This run uses the ASAP7 PDK with modified .lib files. The gates' delay, capacitance and power values were changed, so the results differ from those of the original ASAP7. The other PDK files (.lef, .gds, wire RC) are unchanged.

`src/rtl/mem_arb_pkg.sv`:
```
// Shared types for the two-master line-transaction memory arbiter.
package mem_arb_pkg;
  localparam int PKG_LINE_WIDTH = 128;
  localparam int PKG_MEM_WIDTH  = 32;
  localparam int BEATS          = PKG_LINE_WIDTH / PKG_MEM_WIDTH;

  typedef enum logic [1:0] {IDLE, BEAT, DONE} state_e;
  typedef enum logic {MST_IC, MST_DC} mst_e;
endpackage

```
`src/rtl/mem_arbiter_arb2_rr.sv`:
```
// Two-input round-robin grant; the last served master loses the next tie.
module arb2_rr
  import mem_arb_pkg::*;
(
  input  logic clock,
  input  logic reset,
  input  logic req_ic,
  input  logic req_dc,
  input  logic update,
  input  mst_e upd_master,
  output logic grant_valid,
  output mst_e grant
);

  mst_e last_grant_q, last_grant_d;

  always_comb begin
    last_grant_d = last_grant_q;
    if (update) begin
      last_grant_d = upd_master;
    end
  end

  always_ff @(posedge clock or posedge reset) begin
    if (reset) begin
      last_grant_q <= MST_DC;
    end else begin
      last_grant_q <= last_grant_d;
    end
  end

  always_comb begin
    grant_valid = req_ic | req_dc;
    grant       = MST_IC;
    if (req_ic && req_dc) begin
      grant = (last_grant_q == MST_DC) ? MST_IC : MST_DC;
    end else if (req_dc) begin
      grant = MST_DC;
    end
  end

endmodule

```
`src/rtl/mem_arbiter.sv`:
```
// Shares one 32-bit memory port between icache refill and dcache refill/writeback,
// serializing 128-bit lines into four word beats and reassembling read lines.
module mem_arbiter
  import mem_arb_pkg::*;
#(
  parameter int ADDR_WIDTH = 32,
  parameter int LINE_WIDTH = 128,
  parameter int MEM_WIDTH  = 32
) (
  input  logic                  clock,
  input  logic                  reset,
  input  logic [ADDR_WIDTH-1:0] ic_addr,
  input  logic                  ic_rd,
  output logic [LINE_WIDTH-1:0] ic_readdata,
  output logic                  ic_waitrequest,
  input  logic [ADDR_WIDTH-1:0] dc_addr,
  input  logic                  dc_rd,
  input  logic                  dc_wr,
  input  logic [LINE_WIDTH-1:0] dc_wdata,
  output logic [LINE_WIDTH-1:0] dc_readdata,
  output logic                  dc_waitrequest,
  output logic [ADDR_WIDTH-1:0] mem_addr,
  output logic                  mem_rd,
  output logic                  mem_wr,
  output logic [MEM_WIDTH-1:0]  mem_wdata,
  input  logic [MEM_WIDTH-1:0]  mem_rdata,
  input  logic                  mem_waitrequest
);

  state_e                  state_q, state_d;
  mst_e                    grant_q, grant_d;
  logic                    wr_q, wr_d;
  logic [ADDR_WIDTH-5:0]   base_q, base_d;
  logic [LINE_WIDTH-1:0]   wdata_q, wdata_d;
  logic [1:0]              beat_q, beat_d;
  logic [LINE_WIDTH-1:0]   line_q, line_d;

  logic                    arb_valid;
  mst_e                    arb_grant;
  logic                    accept;
  logic [MEM_WIDTH-1:0]    wword [BEATS];

  arb2_rr u_arb (
    .clock       (clock),
    .reset       (reset),
    .req_ic      (ic_rd),
    .req_dc      (dc_rd | dc_wr),
    .update      (state_q == DONE),
    .upd_master  (grant_q),
    .grant_valid (arb_valid),
    .grant       (arb_grant)
  );

  // Word 0 of a line lives in the most significant bits.
  for (genvar gi = 0; gi < BEATS; gi++) begin : g_wword
    assign wword[gi] = wdata_q[LINE_WIDTH-1-gi*MEM_WIDTH -: MEM_WIDTH];
  end

  assign accept = (state_q == BEAT) && !mem_waitrequest;

  always_comb begin
    state_d = state_q;
    grant_d = grant_q;
    wr_d    = wr_q;
    base_d  = base_q;
    wdata_d = wdata_q;
    beat_d  = beat_q;
    line_d  = line_q;
    case (state_q)
      IDLE: begin
        if (arb_valid) begin
          grant_d = arb_grant;
          wr_d    = (arb_grant == MST_DC) && dc_wr;
          base_d  = (arb_grant == MST_DC) ? dc_addr[ADDR_WIDTH-1:4] : ic_addr[ADDR_WIDTH-1:4];
          wdata_d = dc_wdata;
          beat_d  = 2'd0;
          state_d = BEAT;
        end
      end
      BEAT: begin
        if (accept) begin
          if (!wr_q) begin
            line_d[LINE_WIDTH-1-int'(beat_q)*MEM_WIDTH -: MEM_WIDTH] = mem_rdata;
          end
          beat_d = beat_q + 2'd1;
          if (beat_q == 2'd3) begin
            state_d = DONE;
          end
        end
      end
      DONE: begin
        state_d = IDLE;
      end
      default: begin
        state_d = IDLE;
      end
    endcase
  end

  always_ff @(posedge clock or posedge reset) begin
    if (reset) begin
      state_q <= IDLE;
      grant_q <= MST_IC;
      wr_q    <= 1'b0;
      base_q  <= '0;
      wdata_q <= '0;
      beat_q  <= 2'd0;
      line_q  <= '0;
    end else begin
      state_q <= state_d;
      grant_q <= grant_d;
      wr_q    <= wr_d;
      base_q  <= base_d;
      wdata_q <= wdata_d;
      beat_q  <= beat_d;
      line_q  <= line_d;
    end
  end

  // Outputs decode registered state only, so reset drops the commands at once.
  assign mem_addr       = {base_q, beat_q, 2'b00};
  assign mem_rd         = (state_q == BEAT) && !wr_q;
  assign mem_wr         = (state_q == BEAT) && wr_q;
  assign mem_wdata      = wword[beat_q];
  assign ic_readdata    = line_q;
  assign dc_readdata    = line_q;
  assign ic_waitrequest = !((state_q == DONE) && (grant_q == MST_IC));
  assign dc_waitrequest = !((state_q == DONE) && (grant_q == MST_DC));

endmodule

```
`config.mk`:
```
export PLATFORM = asap7
export DESIGN_NAME = mem_arbiter
export DESIGN_NICKNAME = d
export VERILOG_FILES = /design/src/rtl/mem_arb_pkg.sv /design/src/rtl/mem_arbiter_arb2_rr.sv /design/src/rtl/mem_arbiter.sv
export SDC_FILE = /design/constraint.sdc
export NUM_CORES = 1
export LEC_CHECK = 0
export ABC_AREA = 1
export BC_NLDM_LIB_FILES = /design/modified/asap7sc7p5t_AO_RVT_FF_nldm_211120.lib /design/modified/asap7sc7p5t_INVBUF_RVT_FF_nldm_220122.lib /design/modified/asap7sc7p5t_OA_RVT_FF_nldm_211120.lib /design/modified/asap7sc7p5t_SIMPLE_RVT_FF_nldm_211120.lib /design/modified/asap7sc7p5t_SEQ_RVT_FF_nldm_220123.lib
export BUFFER_PORTS_ARGS = -buffer_cell BUFx2_ASAP7_75t_R
export CORE_MARGIN = 0.5
export CORE_UTILIZATION = 30
export CORNER = BC
export DETAILED_ROUTE_END_ITERATION = 10
export PLACE_DENSITY = 0.52
export SLEW_MARGIN = 0
export SYNTH_ARGS = -nofsm -noshare
export SYNTH_HDL_FRONTEND = slang
export SYNTH_SLANG_ARGS = --single-unit
```
`constraint.sdc`:
```
# times in ps, capacitances in fF
create_clock -name clock -period 950 [get_ports clock]
set_input_delay 95 -clock clock [delete_from_list [all_inputs] [get_ports clock]]
set_output_delay 95 -clock clock [all_outputs]
set_load 0.5 [all_outputs]
```
`asap7_excerpts/config.mk`:
```
# Some lines of asap7/config.mk
# A value set with ?= is a default, which the design's own settings replace.
export DONT_USE_CELLS          = *x1p*_ASAP7* *xp*_ASAP7*
export DONT_USE_CELLS          += SDF* ICG*
export MIN_ROUTING_LAYER       ?= M2
export MIN_CLK_ROUTING_LAYER   ?= M4
export MAX_ROUTING_LAYER       ?= M7
```
`asap7_excerpts/tech.lef`:
```
# Some lines of asap7/lef/asap7_tech_1x_201209.lef
LAYER M1
  TYPE ROUTING ;
  DIRECTION VERTICAL ;
  PITCH 0.036 ;
  WIDTH 0.018 ;
END M1
LAYER M2
  TYPE ROUTING ;
  DIRECTION HORIZONTAL ;
  WIDTH 0.018 ;
  PITCH 0.045 0.036 ;
END M2
LAYER M3
  TYPE ROUTING ;
  DIRECTION VERTICAL ;
  PITCH 0.036 ;
  WIDTH 0.018 ;
END M3
LAYER M4
  TYPE ROUTING ;
  DIRECTION HORIZONTAL ;
  PITCH 0.048 ;
  WIDTH 0.024 ;
END M4
LAYER M5
  TYPE ROUTING ;
  DIRECTION VERTICAL ;
  PITCH 0.048 ;
  WIDTH 0.024 ;
END M5
LAYER M6
  TYPE ROUTING ;
  DIRECTION HORIZONTAL ;
  PITCH 0.064 ;
  WIDTH 0.032 ;
END M6
LAYER M7
  TYPE ROUTING ;
  DIRECTION VERTICAL ;
  PITCH 0.064 ;
  WIDTH 0.032 ;
  TYPE ROUTING ;
  DIRECTION VERTICAL ;
END M7
# Some lines of asap7/lef/asap7sc7p5t_28_R_1x_220121a.lef
SITE asap7sc7p5t
  CLASS CORE ;
  SIZE 0.054 BY 0.270 ;
END asap7sc7p5t
```
`asap7_excerpts/setRC.tcl`:
```
# Some lines of asap7/setRC.tcl
# kohm/um and fF/um, for estimates until the routed wires are extracted.
set_layer_rc -layer M2 -resistance 4.62311E-02 -capacitance 1.84542E-01
set_layer_rc -layer M3 -resistance 3.63251E-02 -capacitance 1.53955E-01
set_layer_rc -layer M4 -resistance 2.03083E-02 -capacitance 1.89434E-01
set_layer_rc -layer M5 -resistance 1.93005E-02 -capacitance 1.71593E-01
set_layer_rc -layer M6 -resistance 1.18619E-02 -capacitance 1.76146E-01
set_layer_rc -layer M7 -resistance 1.25311E-02 -capacitance 1.47030E-01
set_wire_rc -signal -resistance 3.23151E-02 -capacitance 1.73323E-01
set_wire_rc -clock -resistance 5.13971E-02 -capacitance 1.44549E-01
```
`asap7_excerpts/modified/cells.lib`:
```
/* Modified .lib (not the original ASAP7 values) */
/* Excerpt of the modified library that the flow read. It holds, for a selection of cell families,
   the type with the most total area after synthesis of run 1. It also covers part of the worst
   setup path after synthesis of run 1. Some of that path's arcs have their delay table, with only
   the index points near the path's slews and loads. The other tables are samples, cut to their
   first index points. All files have the units and conditions of the first. Other cells, attributes
   and tables are omitted. */
/* /design/modified/asap7sc7p5t_AO_RVT_FF_nldm_211120.lib (modified) */
library (asap7sc7p5t_AO_RVT_FF_nldm_211120) {
  delay_model : table_lookup;
  capacitive_load_unit (1,ff);
  leakage_power_unit : "1pW";
  time_unit : "1ps";
  voltage_unit : "1V";
  nom_voltage : 0.77;
  lu_table_template (delay_template_7x7_x1) {
    variable_1 : input_net_transition;
    variable_2 : total_output_net_capacitance;
  }
  cell (AOI21x1_ASAP7_75t_R) {
    area : 0.11664;
    leakage_power () {
      value : 84.0243;
    }
    pin (Y) {
      direction : output;
      function : "(!A1 * !B) + (!A2 * !B)";
      timing () {
        related_pin : "A1";
        timing_sense : negative_unate;
        timing_type : combinational;
        cell_rise (delay_template_7x7_x1) {
          index_1 ("5, 10");
          index_2 ("0.36, 0.72");
          values ( \
            "4.41642, 5.18323", \
            "5.11218, 5.96464" \
          );
        }
      }
    }
    pin (A1) {
      direction : input;
      capacitance : 1.10341;
    }
    pin (A2) {
      direction : input;
      capacitance : 0.969895;
    }
    pin (B) {
      direction : input;
      capacitance : 1.10504;
    }
  }
}
/* /design/modified/asap7sc7p5t_INVBUF_RVT_FF_nldm_220122.lib (modified) */
library (asap7sc7p5t_INVBUF_RVT_FF_nldm_211120) {
  lu_table_template (delay_template_7x7_x1) {
    variable_1 : input_net_transition;
    variable_2 : total_output_net_capacitance;
  }
  power_lut_template (power_template_7x7_x1) {
    variable_1 : input_transition_time;
    variable_2 : total_output_net_capacitance;
  }
  cell (BUFx2_ASAP7_75t_R) {
    area : 0.0729;
    leakage_power () {
      value : 95.6765;
    }
    pin (Y) {
      direction : output;
      function : "A";
      internal_power () {
        related_pin : "A";
        rise_power (power_template_7x7_x1) {
          index_1 ("5, 10, 20");
          index_2 ("1.44, 2.88");
          values ( \
            "0.252344, 0.26386", \
            "0.244791, 0.254818", \
            "0.238377, 0.245383" \
          );
        }
      }
    }
    pin (A) {
      direction : input;
      capacitance : 0.55396;
    }
  }
  cell (BUFx3_ASAP7_75t_R) {
    area : 0.08748;
    pin (Y) {
      direction : output;
      function : "A";
      timing () {
        related_pin : "A";
        timing_sense : positive_unate;
        timing_type : combinational;
        cell_fall (delay_template_7x7_x1) {
          index_1 ("10, 20, 40");
          index_2 ("5.76, 11.52");
          values ( \
            "15.0316, 19.0153", \
            "17.5927, 21.587", \
            "21.6037, 25.6766" \
          );
        }
      }
    }
    pin (A) {
      direction : input;
      capacitance : 0.665772;
    }
  }
  cell (INVx1_ASAP7_75t_R) {
    area : 0.04374;
    leakage_power () {
      value : 34.8993;
    }
    pin (Y) {
      direction : output;
      function : "!A";
    }
    pin (A) {
      direction : input;
      capacitance : 0.793111;
    }
  }
  cell (INVx3_ASAP7_75t_R) {
    area : 0.0729;
    pin (Y) {
      direction : output;
      function : "!A";
      timing () {
        related_pin : "A";
        timing_sense : negative_unate;
        timing_type : combinational;
        cell_rise (delay_template_7x7_x1) {
          index_1 ("40, 80, 160");
          index_2 ("1.44, 2.88, 5.76");
          values ( \
            "11.1037, 14.6868, 20.2347", \
            "14.9946, 19.7206, 27.2184", \
            "20.7747, 27.0192, 36.9312" \
          );
        }
      }
    }
    pin (A) {
      direction : input;
      capacitance : 2.27296;
    }
  }
}
/* /design/modified/asap7sc7p5t_OA_RVT_FF_nldm_211120.lib (modified) */
library (asap7sc7p5t_OA_RVT_FF_nldm_211120) {
  lu_table_template (delay_template_7x7_x1) {
    variable_1 : input_net_transition;
    variable_2 : total_output_net_capacitance;
  }
  cell (OAI21x1_ASAP7_75t_R) {
    area : 0.11664;
    leakage_power () {
      value : 53.1133;
    }
    pin (Y) {
      direction : output;
      function : "(!A1 * !A2) + (!B)";
      timing () {
        related_pin : "A1";
        timing_sense : negative_unate;
        timing_type : combinational;
        cell_rise (delay_template_7x7_x1) {
          index_1 ("5, 10");
          index_2 ("0.72, 1.44");
          values ( \
            "4.72694, 5.91482", \
            "5.6603, 6.82955" \
          );
        }
      }
    }
    pin (A1) {
      direction : input;
      capacitance : 1.27639;
    }
    pin (A2) {
      direction : input;
      capacitance : 1.11129;
    }
    pin (B) {
      direction : input;
      capacitance : 1.42026;
    }
  }
}
/* /design/modified/asap7sc7p5t_SIMPLE_RVT_FF_nldm_211120.lib (modified) */
library (asap7sc7p5t_SIMPLE_RVT_FF_nldm_250407) {
  lu_table_template (delay_template_7x7) {
    variable_1 : input_net_transition;
    variable_2 : total_output_net_capacitance;
  }
  power_lut_template (power_template_7x7) {
    variable_1 : input_transition_time;
    variable_2 : total_output_net_capacitance;
  }
  cell (AND4x1_ASAP7_75t_R) {
    area : 0.10206;
    cell_leakage_power : 53.5471;
    leakage_power () {
      value : 53.5471;
    }
    pin (Y) {
      direction : output;
      function : "(A * B * C * D)";
      timing () {
        related_pin : "A";
        timing_sense : positive_unate;
        timing_type : combinational;
        cell_rise (delay_template_7x7) {
          index_1 ("5, 10");
          index_2 ("0.72, 1.44");
          values ( \
            "12.753, 14.6861", \
            "13.5286, 15.4609" \
          );
        }
      }
    }
    pin (A) {
      direction : input;
      capacitance : 0.76938;
    }
    pin (B) {
      direction : input;
      capacitance : 0.718215;
    }
    pin (C) {
      direction : input;
      capacitance : 0.71617;
    }
    pin (D) {
      direction : input;
      capacitance : 0.737166;
    }
  }
  cell (NAND2x1_ASAP7_75t_R) {
    area : 0.08748;
    cell_leakage_power : 40.1625;
    leakage_power () {
      value : 40.1625;
    }
    pin (Y) {
      direction : output;
      function : "(!A) + (!B)";
      timing () {
        related_pin : "A";
        timing_sense : negative_unate;
        timing_type : combinational;
        cell_rise (delay_template_7x7) {
          index_1 ("5, 10");
          index_2 ("0.72, 1.44, 2.88");
          values ( \
            "8.84063, 11.1232, 15.5602", \
            "10.7091, 13.0053, 17.4726" \
          );
        }
      }
    }
    pin (A) {
      direction : input;
      capacitance : 1.40267;
    }
    pin (B) {
      direction : input;
      capacitance : 1.40471;
    }
  }
  cell (NOR2x1_ASAP7_75t_R) {
    area : 0.08748;
    cell_leakage_power : 33.0285;
    leakage_power () {
      value : 33.0285;
    }
    pin (Y) {
      direction : output;
      function : "(!A * !B)";
      internal_power () {
        related_pin : "B";
        rise_power (power_template_7x7) {
          index_1 ("5, 10, 20");
          index_2 ("0.72, 1.44, 2.88");
          values ( \
            "0.728471, 0.745306, 0.758846", \
            "0.709754, 0.723715, 0.742114", \
            "0.706446, 0.71353, 0.725264" \
          );
        }
      }
    }
    pin (A) {
      direction : input;
      capacitance : 1.05676;
    }
    pin (B) {
      direction : input;
      capacitance : 1.07106;
    }
  }
  cell (NOR3x1_ASAP7_75t_R) {
    area : 0.16038;
    pin (Y) {
      direction : output;
      function : "(!A * !B * !C)";
      timing () {
        related_pin : "B";
        timing_sense : negative_unate;
        timing_type : combinational;
        cell_fall (delay_template_7x7) {
          index_1 ("20, 40, 80");
          index_2 ("1.44, 2.88");
          values ( \
            "9.76002, 12.2414", \
            "12.5226, 15.746", \
            "16.3637, 20.4856" \
          );
        }
      }
    }
    pin (A) {
      direction : input;
      capacitance : 1.39217;
    }
    pin (B) {
      direction : input;
      capacitance : 1.3546;
    }
    pin (C) {
      direction : input;
      capacitance : 1.31648;
    }
  }
  cell (TIEHIx1_ASAP7_75t_R) {
    area : 0.04374;
    cell_leakage_power : 0.951331;
    leakage_power () {
      value : 0.951331;
    }
    pin (H) {
      direction : output;
      function : "1";
    }
  }
}
/* /design/modified/asap7sc7p5t_SEQ_RVT_FF_nldm_220123.lib (modified) */
library (asap7sc7p5t_SEQ_RVT_FF_nldm_220123) {
  lu_table_template (delay_template_7x7) {
    variable_1 : input_net_transition;
    variable_2 : total_output_net_capacitance;
  }
  power_lut_template (passive_power_template_7x1) {
    variable_1 : input_transition_time;
  }
  cell (DFFASRHQNx1_ASAP7_75t_R) {
    area : 0.37908;
    leakage_power () {
      value : 139.19;
    }
    pin (QN) {
      direction : output;
      function : "IQN";
      timing () {
        related_pin : "CLK";
        timing_sense : non_unate;
        timing_type : rising_edge;
        cell_fall (delay_template_7x7) {
          index_1 ("5, 10");
          index_2 ("5.76, 11.52");
          values ( \
            "59.7733, 76.2412", \
            "61.4004, 77.8677" \
          );
        }
      }
    }
    pin (CLK) {
      direction : input;
      capacitance : 0.508184;
      internal_power () {
        when : "(!D * !RESETN * !SETN * !QN)";
        rise_power (passive_power_template_7x1) {
          index_1 ("5, 10");
          values ( \
            "0.39471, 0.388999" \
          );
        }
      }
    }
    pin (D) {
      direction : input;
      capacitance : 0.629663;
    }
    pin (RESETN) {
      direction : input;
      capacitance : 0.810938;
    }
    pin (SETN) {
      direction : input;
      capacitance : 1.1761;
    }
    ff (IQN,IQNN) {
      clear : "!SETN";
      clocked_on : "CLK";
      next_state : "!D";
      preset : "!RESETN";
    }
  }
}
```
# results with the modified .lib
Word-level counts from Yosys, hierarchy flattened
Cells that the tools add are included.
{"block": "totals", "regBits": 291, "inputBits": 230, "out_inout_bits": 324, "word_cells": 57}
{"block": "classes", "reduce_logical": 17, "magnitude_cmp": 1, "eq_ne": 6, "n_addsub": 3, "bitwise_logic": 5, "muxes": 15, "shifts": 2}
{"operator": "$shift 32x33->159 const A", "n": 1}
{"operator": "$shiftx 32x33->159", "n": 1}
{"operator": "$bwmux 128", "n": 1}
{"operator": "$bmux 32 s2", "n": 1}
{"operator": "$mux 32", "n": 2}
{"operator": "$neg 8->33", "n": 1}
{"operator": "$mux 28", "n": 1}
{"operator": "$mux 2", "n": 5}
{"operator": "$reduce_and 3->1", "n": 3}
{"operator": "$pmux 2 s2", "n": 2}
{"operator": "$sub 7x7->8 const A", "n": 1}
{"operator": "$logic_and 1x1->1", "n": 7}
{"operator": "$ne 2x2->1 const B", "n": 3}
{"operator": "$eq 2x2->1 const B", "n": 2}
{"operator": "$logic_not 1->1", "n": 4}
{"operator": "$ge 3x3->1 const B", "n": 1}
{"operator": "$mux 1", "n": 3}
{"operator": "$not 2->3", "n": 1}
{"operator": "$add 2x1->2 const B", "n": 1}
{"operator": "$eq 2x1->1 const B", "n": 1}
{"operator": "$logic_not 2->1", "n": 1}
{"operator": "$not 1->1", "n": 2}
{"operator": "$or 1x1->1", "n": 2}
{"operator": "$reduce_and 2->1", "n": 1}
{"operator": "$reduce_bool 2->1", "n": 1}

Logic depth before layout (Yosys ltp)
Gate-level depths: netlist of run 1.
{"block": "logic_depth", "ltp_word": 4, "mapped_depth": 8, "ltp_nobuf": 6}

Hierarchy
From an unflattened synthesis of run 1, not the netlist that was laid out.
{"block": "unflattened", "cells_unflattened": 1764, "area_unflattened_um2": 245.250}
{"module": "mem_arbiter", "cells_per_inst": 1752, "instances": 1, "area_per_inst_um2": 244.055, "seq_area_each_um2": 109.933}
{"module": "arb2_rr", "cells_per_inst": 12, "instances": 1, "area_per_inst_um2": 1.196, "seq_area_each_um2": 0.379}

Worst setup path before layout of run 1
No wires, ideal clock.
{"block": "synth_timing", "kind": "reg2out", "from": "register state_q[1]", "to": "output mem_rd", "path_buffers": 2, "t_required_ps": 855.0, "stages_incl_launch_ff": 5, "setup_slack_ps": 729.2, "arrival_ps": 125.8, "cell_sequence": "DFFASRHQNx1 INVx3 NOR3x1 BUFx3 BUFx3"}
{"block": "synth_via", "elab_chain_len": 2}
{"item": "start: declaration", "line_no": "mem_arbiter.sv:30", "source": "state_e state_q, state_d;"}
{"item": "start signal: assignment", "line_no": "mem_arbiter.sv:110", "source": "state_q <= state_d;"}
{"item": "$eq 2x1->1", "line_no": "mem_arbiter.sv:122", "source": "assign mem_rd = (state_q == BEAT) && !wr_q;"}
{"item": "$logic_and 1x1->1", "line_no": "mem_arbiter.sv:122"}
{"item": "end: declaration", "line_no": "mem_arbiter.sv:23", "source": "output logic mem_rd,"}
No other way between the ends.

Worst setup path after layout of run 1
{"block": "layout_timing", "from": "register state_q[0]", "to": "register wdata_q[110]"}
{"block": "layout_via", "elab_chain_len": 2}
{"item": "$logic_not 2->1", "line_no": "mem_arbiter.sv:69", "source": "case (state_q)"}
{"item": "$reduce_and 2->1 (no source line)"}
{"item": "end signal: assignment", "line_no": "mem_arbiter.sv:114", "source": "wdata_q <= wdata_d;"}
{"item": "end: declaration", "line_no": "mem_arbiter.sv:34", "source": "logic [LINE_WIDTH-1:0] wdata_q, wdata_d;"}
No other way between the ends.
A chain may end at the register's enable or synchronous reset.

Cells and area after synthesis of run 1, for the excerpt's cell types
{"cell": "DFFASRHQNx1", "n": 291, "area_um2": 110.312}
{"cell": "NOR2x1", "n": 295, "area_um2": 25.807}
{"cell": "BUFx2", "n": 213, "area_um2": 15.528}
{"cell": "AOI21x1", "n": 129, "area_um2": 15.047}
{"cell": "INVx1", "n": 326, "area_um2": 14.259}
{"cell": "AND4x1", "n": 129, "area_um2": 13.166}
{"cell": "OAI21x1", "n": 85, "area_um2": 9.914}
{"cell": "BUFx3", "n": 39, "area_um2": 3.412}
{"cell": "NAND2x1", "n": 32, "area_um2": 2.799}
{"cell": "NOR3x1", "n": 3, "area_um2": 0.481}
{"cell": "INVx3", "n": 2, "area_um2": 0.146}
{"cell": "TIEHIx1", "n": 1, "area_um2": 0.044}
{"cell": "types not in the excerpt (11)", "n": 217, "area_um2": 22.978}
{"cell": "total", "n": 1762, "area_um2": 233.892}

Slew, load and delay along the worst setup path after synthesis of run 1
No wires, ideal clock.
{"block": "synth_launch", "kind": "reg2out", "launch_clk_at_ps": 0.0}
{"cell": "DFFASRHQNx1", "arc": "CLK to QN", "edges": "rise to fall", "input_slew_ps": 0.0, "output_load_fF": 7.11, "cell_delay_ps": 62.0, "t_out_ps": 62.0}
{"cell": "INVx3", "arc": "A to Y", "edges": "fall to rise", "input_slew_ps": 49.4, "output_load_fF": 4.41, "cell_delay_ps": 19.1, "t_out_ps": 81.1}
{"cell": "NOR3x1", "arc": "B to Y", "edges": "rise to fall", "input_slew_ps": 23.2, "output_load_fF": 1.77, "cell_delay_ps": 10.8, "t_out_ps": 91.9}
{"cell": "BUFx3", "arc": "A to Y", "edges": "fall to fall", "input_slew_ps": 12.5, "output_load_fF": 7.59, "cell_delay_ps": 16.9, "t_out_ps": 108.8}
{"cell": "BUFx3", "arc": "A to Y", "edges": "fall to fall", "input_slew_ps": 13.1, "output_load_fF": 7.42, "cell_delay_ps": 17.0, "t_out_ps": 125.8}
{"block": "synth_capture", "arrival_ps": 125.8, "t_required_ps": 855.0, "setup_slack_ps": 729.2}

# results with the modified .lib
==> results of run 1 <==
## critical path, cell delays in order, from the launching register on
cell         delay [ps]
DFFASRHQNx1          74
NAND2x2              89
NOR2x2               96
BUFx6f               41
BUFx3                59
NOR2x1               12
AO21x1               10
## layout make-up
| class | instances | area share |
|---|---|---|
| clock buffer | 26 | 0.0246 |
| clock inverter | 5 | 0.00221 |
| inverter | 330 | 0.0516 |
| multi-input combinational | 881 | 0.315 |
| sequential | 291 | 0.388 |
| tap | 258 | 0.0265 |
| tie | 293 | 0.0451 |
| timing repair buffer | 558 | 0.147 |
## cell families after synthesis
group / count (synthesis)
buffers and inverters: 588
AND/OR/NAND/NOR: 469
AO/OA/AOI/OAI: 412
flip-flops: 291
other: 2
## cells in the final DEF (no fill, tap or decap), drive strengths merged
master / synthesis / layout
AND3: 6 / 6
TIEHI: 1 / 291
TIELO: 1 / 2
NAND2: 33 / 33
AOI22: 64 / 64
NOR2: 295 / 295
AND4: 129 / 129
CKINVDC: 0 / 1
AO21: 133 / 133
DFFASRHQN: 291 / 291
NOR3: 3 / 3
AOI21: 129 / 129
AND2: 3 / 3
OAI21: 85 / 85
OA21: 1 / 1
BUF: 258 / 584
INV: 330 / 334
## power breakdown
| part | internal, mW | switching (mW) |
|---|---|---|
| Sequential | 0.968 | 0.129 |
| Combinational | 0.835 | 0.873 |
| Clock | 0.233 | 0.176 |
| Total | 2.04 | 1.18 |
## metrics by stage
step | cell area (um^2) | util | power [mW] | hold WS (ps) | std cells
finish | 284 | 0.367 | 3.21 | 42.7 | 2642
global route | 284 | 0.367 | 3.34 | 37.8 | 2642
CTS | 284 | 0.366 | 3.23 | 37.9 | 2641
detailed placement | 276 | 0.356 | 2.82 | 43.9 | 2610
global placement | 276 | 0.356 | 2.81 | 43.9 | 2609
floorplan | 247 | - | 2.48 | 43.0 | 2053
## flip-flops by register name, indices dropped and copies added (netlist names)
name	flops
beat_q	2
wdata_q	128
wr_q	1
base_q	28
u_arb.last_grant_q	1
grant_q	1
state_q	2
dc_readdata	128
## final timing paths
| kind | endpoint | slack (ps) | cells past startpoint | start |
|---|---|---|---|---|
| worst max-delay path | wdata_q[110] | 438 | 6 | state_q[0] |
| worst min-delay path | wdata_q[78] | 43 | 2 | dc_wdata[78] |
| worst max register to register | wdata_q[110] | 438 | 6 | state_q[0] |
| worst min register to register | base_q[3] | 44 | 3 | base_q[3] |
| max in group asynchronous | u_arb.last_grant_q | 717 | 3 | reset |
| min in group asynchronous | dc_readdata[121] | 54 | 2 | reset |
## layer usage
layer | part of all wire | up-vias | global-route usage
M1 | - | 6377 | -
M2 | 0.40 | 9418 | 0.200
M3 | 0.43 | 1119 | 0.148
M4 | 0.12 | 260 | 0.0384
M5 | 0.049 | 6 | 0.0237
M6 | 0 | 0 | 0
M7 | 0 | - | 0
==> impl_metrics.tcl, run 1 <==
set metrics [dict create \
    avgSynthCellArea_um2 0.133 \
    drv_cap 0 \
    worst_slew_pin_slew_ps 304 \
    netlist_area_um2 234 \
    synth_compound_area_frac 0.197 \
    grt_setup_unrepaired "false" \
    clk_latency_ps 55 \
    seq_area_um2 110 \
    hp-class "input port to flop" \
    grt_pass1_vias 15600 \
    drc 0 \
    fin_ws_ps 438 \
    m2Wirelength_mm 2.38 \
    ant_nets 0 \
    synthTopCellsByCount "INVx1, NOR2x1, DFFASRHQNx1, BUFx2, AO21x1" \
    post_drt_wl_per_cell_um 2.25 \
    cp.arrival_ps 553 \
    m4_length_um 729 \
    m3_wirelength_mm 2.53 \
    fin_skew_ps 4.01 \
    fill_cells 3894 \
    ys_types 23 \
    num_antenna_cells 0 \
    hold_buffers 0 \
    synthToLayoutAreaGrowth_pct 21.5 \
    syn_inst 1762 \
    power_density_nw_per_um2 11300 \
    synth_seq_area_share 0.472 \
    start_util 0.302 \
    fin_crit_ps 512 \
    num_vias 17200 \
    gp_congestion 0.552 \
    hpwl_mm 4.03 \
    synthXorXnorAreaFrac 0 \
    cts-buffers-inserted 19 \
    drive_gt1_frac 0.254 \
    wl_mm 5.94 \
    critPathCaptureType "flop" \
    clock_path_buffers 3 \
    slew_violations 0 \
    cts_resized 0 \
    pre_cts_slack_ps 495 \
    drtPass1Iterations 4 \
    die_y_um 28.9 \
    vias_per_cell 6.50 \
    synthArstFlopShare 1.00 \
    num_rows 103 \
    grt_usage 0.0828 \
    tritoncts "built" \
    overflow 0 \
    synth_fa_ha_area_frac 0 \
    cts_sinks 291 \
    multiInputGateArea_um2 89.6 \
    htreeDepth 1 \
    required_ps 991 \
    final_hold_viol_count 0 \
    irDropWorstVdd_v 0.00293 \
    setup_tns_ps 0 \
    grt_max_degree 134 \
    yosys_most_used_dff "DFFASRHQNx1" \
    die_area_um2 836 \
    setup_viol 0 \
    grt_pass1_wl_mm 8.83 \
    nNetsFinal 2604 \
    synth_top_area_share 0.472 \
    core_area_um2 775 \
    synth_seq_cells 291 \
    fmaxAchievable_mhz 1950 \
    worst_setup_path_start_kind "flop" \
    io_pins 554 \
    path_clk_slew_ps 12 \
    drtIter0Drc 396 \
    yosysMostFrequentCell "INVx1" \
    synth_comb_area_leader "compound AO/OA/AOI/OAI gates" \
    relSlewSlack 0.0502 \
    outcome "finished, final reports clean" \
    yosysTopAreaCell "DFFASRHQNx1" \
    synthSimpleGateAreaFrac 0.185 \
    crit_fanout 83 \
    synth.area.top_cells "DFFASRHQNx1, NOR2x1, BUFx2" \
    die_w_um 28.9 \
    cts_root_buffer "BUFx8" \
    post-route-period-util 0.539 \
    synth_warnings 1 \
    critPathKind "flop to flop" \
    numPortBuffers 543 \
    leakage_nw 111 \
    cts_setup_buffers 0 \
]
(Power assumes the default switching activity.)
==> inputs of run 2 (changes only) <==
--- a/config.mk
+++ b/config.mk
@@ -12,7 +12,7 @@
 export CORE_UTILIZATION = 30
 export CORNER = BC
 export DETAILED_ROUTE_END_ITERATION = 10
-export PLACE_DENSITY = 0.52
+export PLACE_DENSITY = 0.51
 export SLEW_MARGIN = 0
 export SYNTH_ARGS = -nofsm -noshare
 export SYNTH_HDL_FRONTEND = slang
==> constraint.sdc (replaced) <==
# times in ps, capacitances in fF
create_clock -name clock -period 530 [get_ports clock]
set_input_delay 53 -clock clock [delete_from_list [all_inputs] [get_ports clock]]
set_output_delay 53 -clock clock [all_outputs]
set_load 0.5 [all_outputs]
# results with the modified .lib
==> run 2 against run 1 <==
Via count up 2.3%. Clock power rose by 84%. Sequential share of layout area shrank 1.2 points. Total power up 81%. Sequential cell count stayed put. Wire length grew 1.6%. Count of clock-buffer cells in the layout grew 1. Global-route usage grew 0.18 points. Design area rose by 3.2%. First-iteration DRC count shrank 19%. Register-to-register slack worse by 250 ps. Setup slack worse by 250 ps. Critical endpoint is now wdata_q[79]. Largest cell class unchanged.
==> impl_metrics.tcl, run 2 (synthesized netlist as in run 1, its figures left out) <==
set metrics [dict create \
    cts_setup_buffers 0 \
    post_drt_wl_per_cell_um 2.18 \
    drive_gt1_frac 0.291 \
    grt_pass1_vias 16000 \
    final_cell_mix "BUFx2, INVx1, NOR2x1, DFFASRHQNx1, TIEHIx1" \
    hp-class "input port to flop" \
    fin_skew_ps 5.47 \
    slowest_delay_ps 75 \
    post-route-period-util 0.649 \
    cts-buffers-inserted 18 \
    core_area_um2 775 \
    worst_slew_pin_slew_ps 276 \
    start_util 0.302 \
    fill_cells 3894 \
    required_ps 568 \
    htreeDepth 1 \
    multiInputGateArea_um2 89.6 \
    cp.arrival_ps 382 \
    cp_num_buf_inv 2 \
    die_area_um2 836 \
    fmaxAchievable_mhz 2910 \
    numPortBuffers 543 \
    cts_sinks 291 \
    pre_cts_slack_ps 218 \
    num_rows 103 \
    layout_commonest_cell "BUFx2" \
    num_vias 17600 \
    relSlewSlack 0.137 \
    wl_mm 6.03 \
    drtIter0Drc 320 \
    critPathKind "flop to flop" \
    ant_nets 0 \
    crit_slowest_cell "DFFASRHQNx1" \
    power_density_nw_per_um2 19900 \
    cts_resized 0 \
    die_y_um 28.9 \
    die_w_um 28.9 \
    drtPass1Iterations 3 \
    grt_usage 0.0846 \
    path_clk_slew_ps 20 \
    setup_viol 0 \
    worst_setup_path_start_kind "flop" \
    grt_max_degree 79 \
    num_antenna_cells 0 \
    clock_path_buffers 3 \
    slew_violations 0 \
    cts_root_buffer "BUFx8" \
    grt_pass1_wl_mm 9.00 \
    crit_fanout 78 \
    irDropWorstVdd_v 0.00488 \
    grt_setup_unrepaired "false" \
    clk_latency_ps 55 \
    final_cells 2765 \
    hpwl_mm 4.15 \
    critPathCaptureType "flop" \
    vias_per_cell 6.36 \
    final_hold_viol_count 0 \
    overflow 0 \
    drc 0 \
    finalPower_mw 5.83 \
    leakage_nw 117 \
    seq_area_um2 110 \
    fin_crit_ps 344 \
    nNetsFinal 2725 \
    place_inst 2616 \
    cp_top_family "simple AND/OR/NAND/NOR gates" \
    outcome "finished, final reports clean" \
    final_area_um2 293 \
    post_dp_cell_area_um2 277 \
    synthToLayoutAreaGrowth_pct 25.3 \
    drv_cap 0 \
    fin_ws_ps 186 \
    io_pins 554 \
    tritoncts "built" \
    setup_tns_ps 0 \
    gp_congestion 0.547 \
    path_cells "NAND2x2 > BUFx3 > NOR2x2 > BUFx6f > NOR2x1 > AO21x1" \
]
-- run 2: worst register-to-register path, stage delays in order (launching register included) --
cell,delay (ps)
DFFASRHQNx1,75
NAND2x2,18
BUFx3,38
NOR2x2,70
BUFx6f,46
NOR2x1,69
AO21x1,11
-- run 2: per-stage QoR --
stage	hold slack, ps	utilization
floorplan	43.0	-
global placement	43.9	0.357
detailed placement	43.5	0.357
CTS	0.0196	0.374
global route	0.0115	0.378
finish	0.327	0.378
-- run 2: power breakdown --
| group | internal (mW) | switching [mW] | total [mW] |
|---|---|---|---|
| Clock | 0.445 | 0.311 | 0.756 |
| Combinational | 1.53 | 1.58 | 3.11 |
| Sequential | 1.73 | 0.230 | 1.96 |
| Total | 3.70 | 2.13 | 5.83 |
-- run 2: cell type report --
class,instances,share of cell area
Sequential cell,291,0.376
Clock inverter,5,0.00104
Inverter,330,0.0500
Tie cell,293,0.0437
Clock buffer,27,0.0255
Tap cell,258,0.0257
Timing Repair Buffer,680,0.172
Multi-Input combinational cell,881,0.306
-- run 2: timing repair --
item,CTS,global route
hold endpoints to repair,60,44
hold buffers,71,46
endpoints found under the setup margin,0,0
-- run 2: path summary, 6_finish.rpt --
path | start | endpoint | slack, ps | depth (start not counted)
setup / recovery | state_q[0] | wdata_q[79] | 186 | 6
hold / removal | dc_wdata[60] | wdata_q[60] | 0.3 | 2
setup reg to reg | state_q[0] | wdata_q[79] | 186 | 6
hold reg to reg | base_q[26] | base_q[26] | 44 | 3
max in group asynchronous | reset | wdata_q[77] | 391 | 3
min in group asynchronous | reset | dc_readdata[121] | 6 | 2
-- run 2: per-layer routing --
layer | part of all wire | wire length, um | global-route usage
M2 | 0.41 | 2460 | 0.205
M3 | 0.44 | 2660 | 0.155
M4 | 0.11 | 641 | 0.0344
M5 | 0.044 | 266 | 0.0246
M6 | 0 | 0 | 0
M7 | 0 | 0 | 0
==> inputs of run 3 (changes only) <==
--- a/config.mk
+++ b/config.mk
@@ -12,7 +12,7 @@
 export CORE_UTILIZATION = 30
 export CORNER = BC
 export DETAILED_ROUTE_END_ITERATION = 10
-export PLACE_DENSITY = 0.51
+export PLACE_DENSITY = 0.52
 export SLEW_MARGIN = 0
 export SYNTH_ARGS = -nofsm -noshare
 export SYNTH_HDL_FRONTEND = slang
==> constraint.sdc (replaced) <==
# times in ps, capacitances in fF
create_clock -name clock -period 310 [get_ports clock]
set_input_delay 31 -clock clock [delete_from_list [all_inputs] [get_ports clock]]
set_output_delay 31 -clock clock [all_outputs]
set_load 0.5 [all_outputs]
# results with the modified .lib
==> run 3 against run 2 <==
Total power rose by 81%. Count of clock-buffer cells in the layout did not move. Non-clock buffer count rose by 481. Combinational power rose by 93%. Critical path type is now flop to output pin. Largest cell class unchanged.
==> impl_metrics.tcl, run 3 (synthesized netlist as in run 1, its figures left out) <==
set metrics [dict create \
    worst_setup_path_start_kind "flop" \
    crit_fanout 34 \
    hp-class "input port to flop" \
    die_w_um 28.9 \
    ant_nets 0 \
    power_density_nw_per_um2 32100 \
    grt_setup_unrepaired "false" \
    slew_violations 0 \
    fmaxAchievable_mhz 3540 \
    num_rows 103 \
    core_area_um2 775 \
    htreeDepth 1 \
    critPathCaptureType "output pin" \
    vias_per_cell 6.16 \
    layout_commonest_cell "BUFx2" \
    cts_root_buffer "BUFx8" \
    die_y_um 28.9 \
    worst_slew_pin_slew_ps 153 \
    cts_setup_buffers 0 \
    irDropWorstVdd_v 0.00843 \
    hpwl_mm 4.34 \
    fin_crit_ps 282 \
    cts-buffers-inserted 19 \
    drc 0 \
    final_cells 3246 \
    outcome "finished, final reports clean" \
    grt_usage 0.0891 \
    grt_pass1_wl_mm 9.67 \
    cp.arrival_ps 251 \
    place_inst 2638 \
    grt_pass1_vias 18400 \
    setup_tns_ps 0 \
    relSlewSlack 0.523 \
    critPathKind "flop to output pin" \
    cts_resized 0 \
    overflow 0 \
    path_clk_slew_ps 13 \
    nNetsFinal 3207 \
    post_drt_wl_per_cell_um 1.97 \
    gp_congestion 0.551 \
    drtIter0Drc 353 \
    clk_latency_ps 58 \
    num_vias 20000 \
    tritoncts "built" \
    wl_mm 6.39 \
    final_cell_mix "BUFx2, INVx1, NOR2x1, DFFASRHQNx1, TIEHIx1" \
    post-route-period-util 0.910 \
    leakage_nw 140 \
    hold_buffers 536 \
    numPortBuffers 543 \
    drv_cap 0 \
    final_hold_viol_count 0 \
    required_ps 279 \
    io_pins 554 \
    start_util 0.302 \
    fin_skew_ps 6.61 \
    num_antenna_cells 0 \
    grt_max_degree 93 \
    drtPass1Iterations 4 \
    setup_viol 0 \
    synthToLayoutAreaGrowth_pct 40.3 \
    clock_path_buffers 3 \
    drive_gt1_frac 0.405 \
    die_area_um2 836 \
    cts_sinks 291 \
]
run 3: cell count changes in the layout (fill, tap and decap cells not counted), sizes merged:
cell	delta
BUF	+481
INV	-2
CKINVDC	+2
run 3: final cells by class:
| cell class | count | area (um^2) |
|---|---|---|
| Tie cell | 293 | 12.8 |
| Clock inverter | 5 | 0.875 |
| Sequential cell | 291 | 110 |
| Multi-Input combinational cell | 881 | 89.6 |
| Tap cell | 258 | 7.52 |
| Clock buffer | 27 | 6.37 |
| Fill cell | 3935 | 447 |
| Inverter | 330 | 14.7 |
| Timing Repair Buffer | 1161 | 85.9 |
run 3: worst paths after layout:
kind | from | slack [ps] | endpoint | cells past startpoint
setup reg to reg | beat_q[0] | 76 | dc_readdata[107] | 4
setup / recovery | beat_q[0] | 28 | mem_wdata[24] | 4
max in group asynchronous | reset | 201 | dc_readdata[73] | 5
hold reg to reg | dc_readdata[111] | 49 | dc_readdata[111] | 3
min in group asynchronous | reset | 7 | dc_readdata[93] | 4
hold / removal | mem_rdata[22] | 5 | dc_readdata[118] | 4
run 3: per-layer routing:
layer,wire [um],global-route usage
M3,2970,0.177
M7,0,0
M6,0,0
M5,258,0.0205
M2,2530,0.212
M4,624,0.0270
run 3: critical path: stages, from the launching register on:
cell,delay [ps]
DFFASRHQNx1,71
NOR2x2,37
AOI22x1,23
NAND2x1,11
BUFx2,13
run 3: where the power goes:
group	switching [mW]	total, mW	internal, mW
Combinational	2.87	6.00	3.12
Clock	0.544	1.18	0.640
Sequential	0.395	3.36	2.96
run 3: per-stage QoR:
step / power, mW / setup slack (ps) / instance area, um^2 / hold WS, ps / util
after floorplan: 7.58 / 49.1 / 247 / 28.5 / -
after global placement: 8.66 / 90.0 / 279 / 38.5 / 0.360
after detailed placement: 8.69 / 77.1 / 279 / 38.6 / 0.360
after CTS: 10.6 / 29.2 / 325 / -18.6 / 0.420
after global routing: 10.9 / 19.1 / 328 / 1.50 / 0.423
final: 10.5 / 27.8 / 328 / 4.57 / 0.423
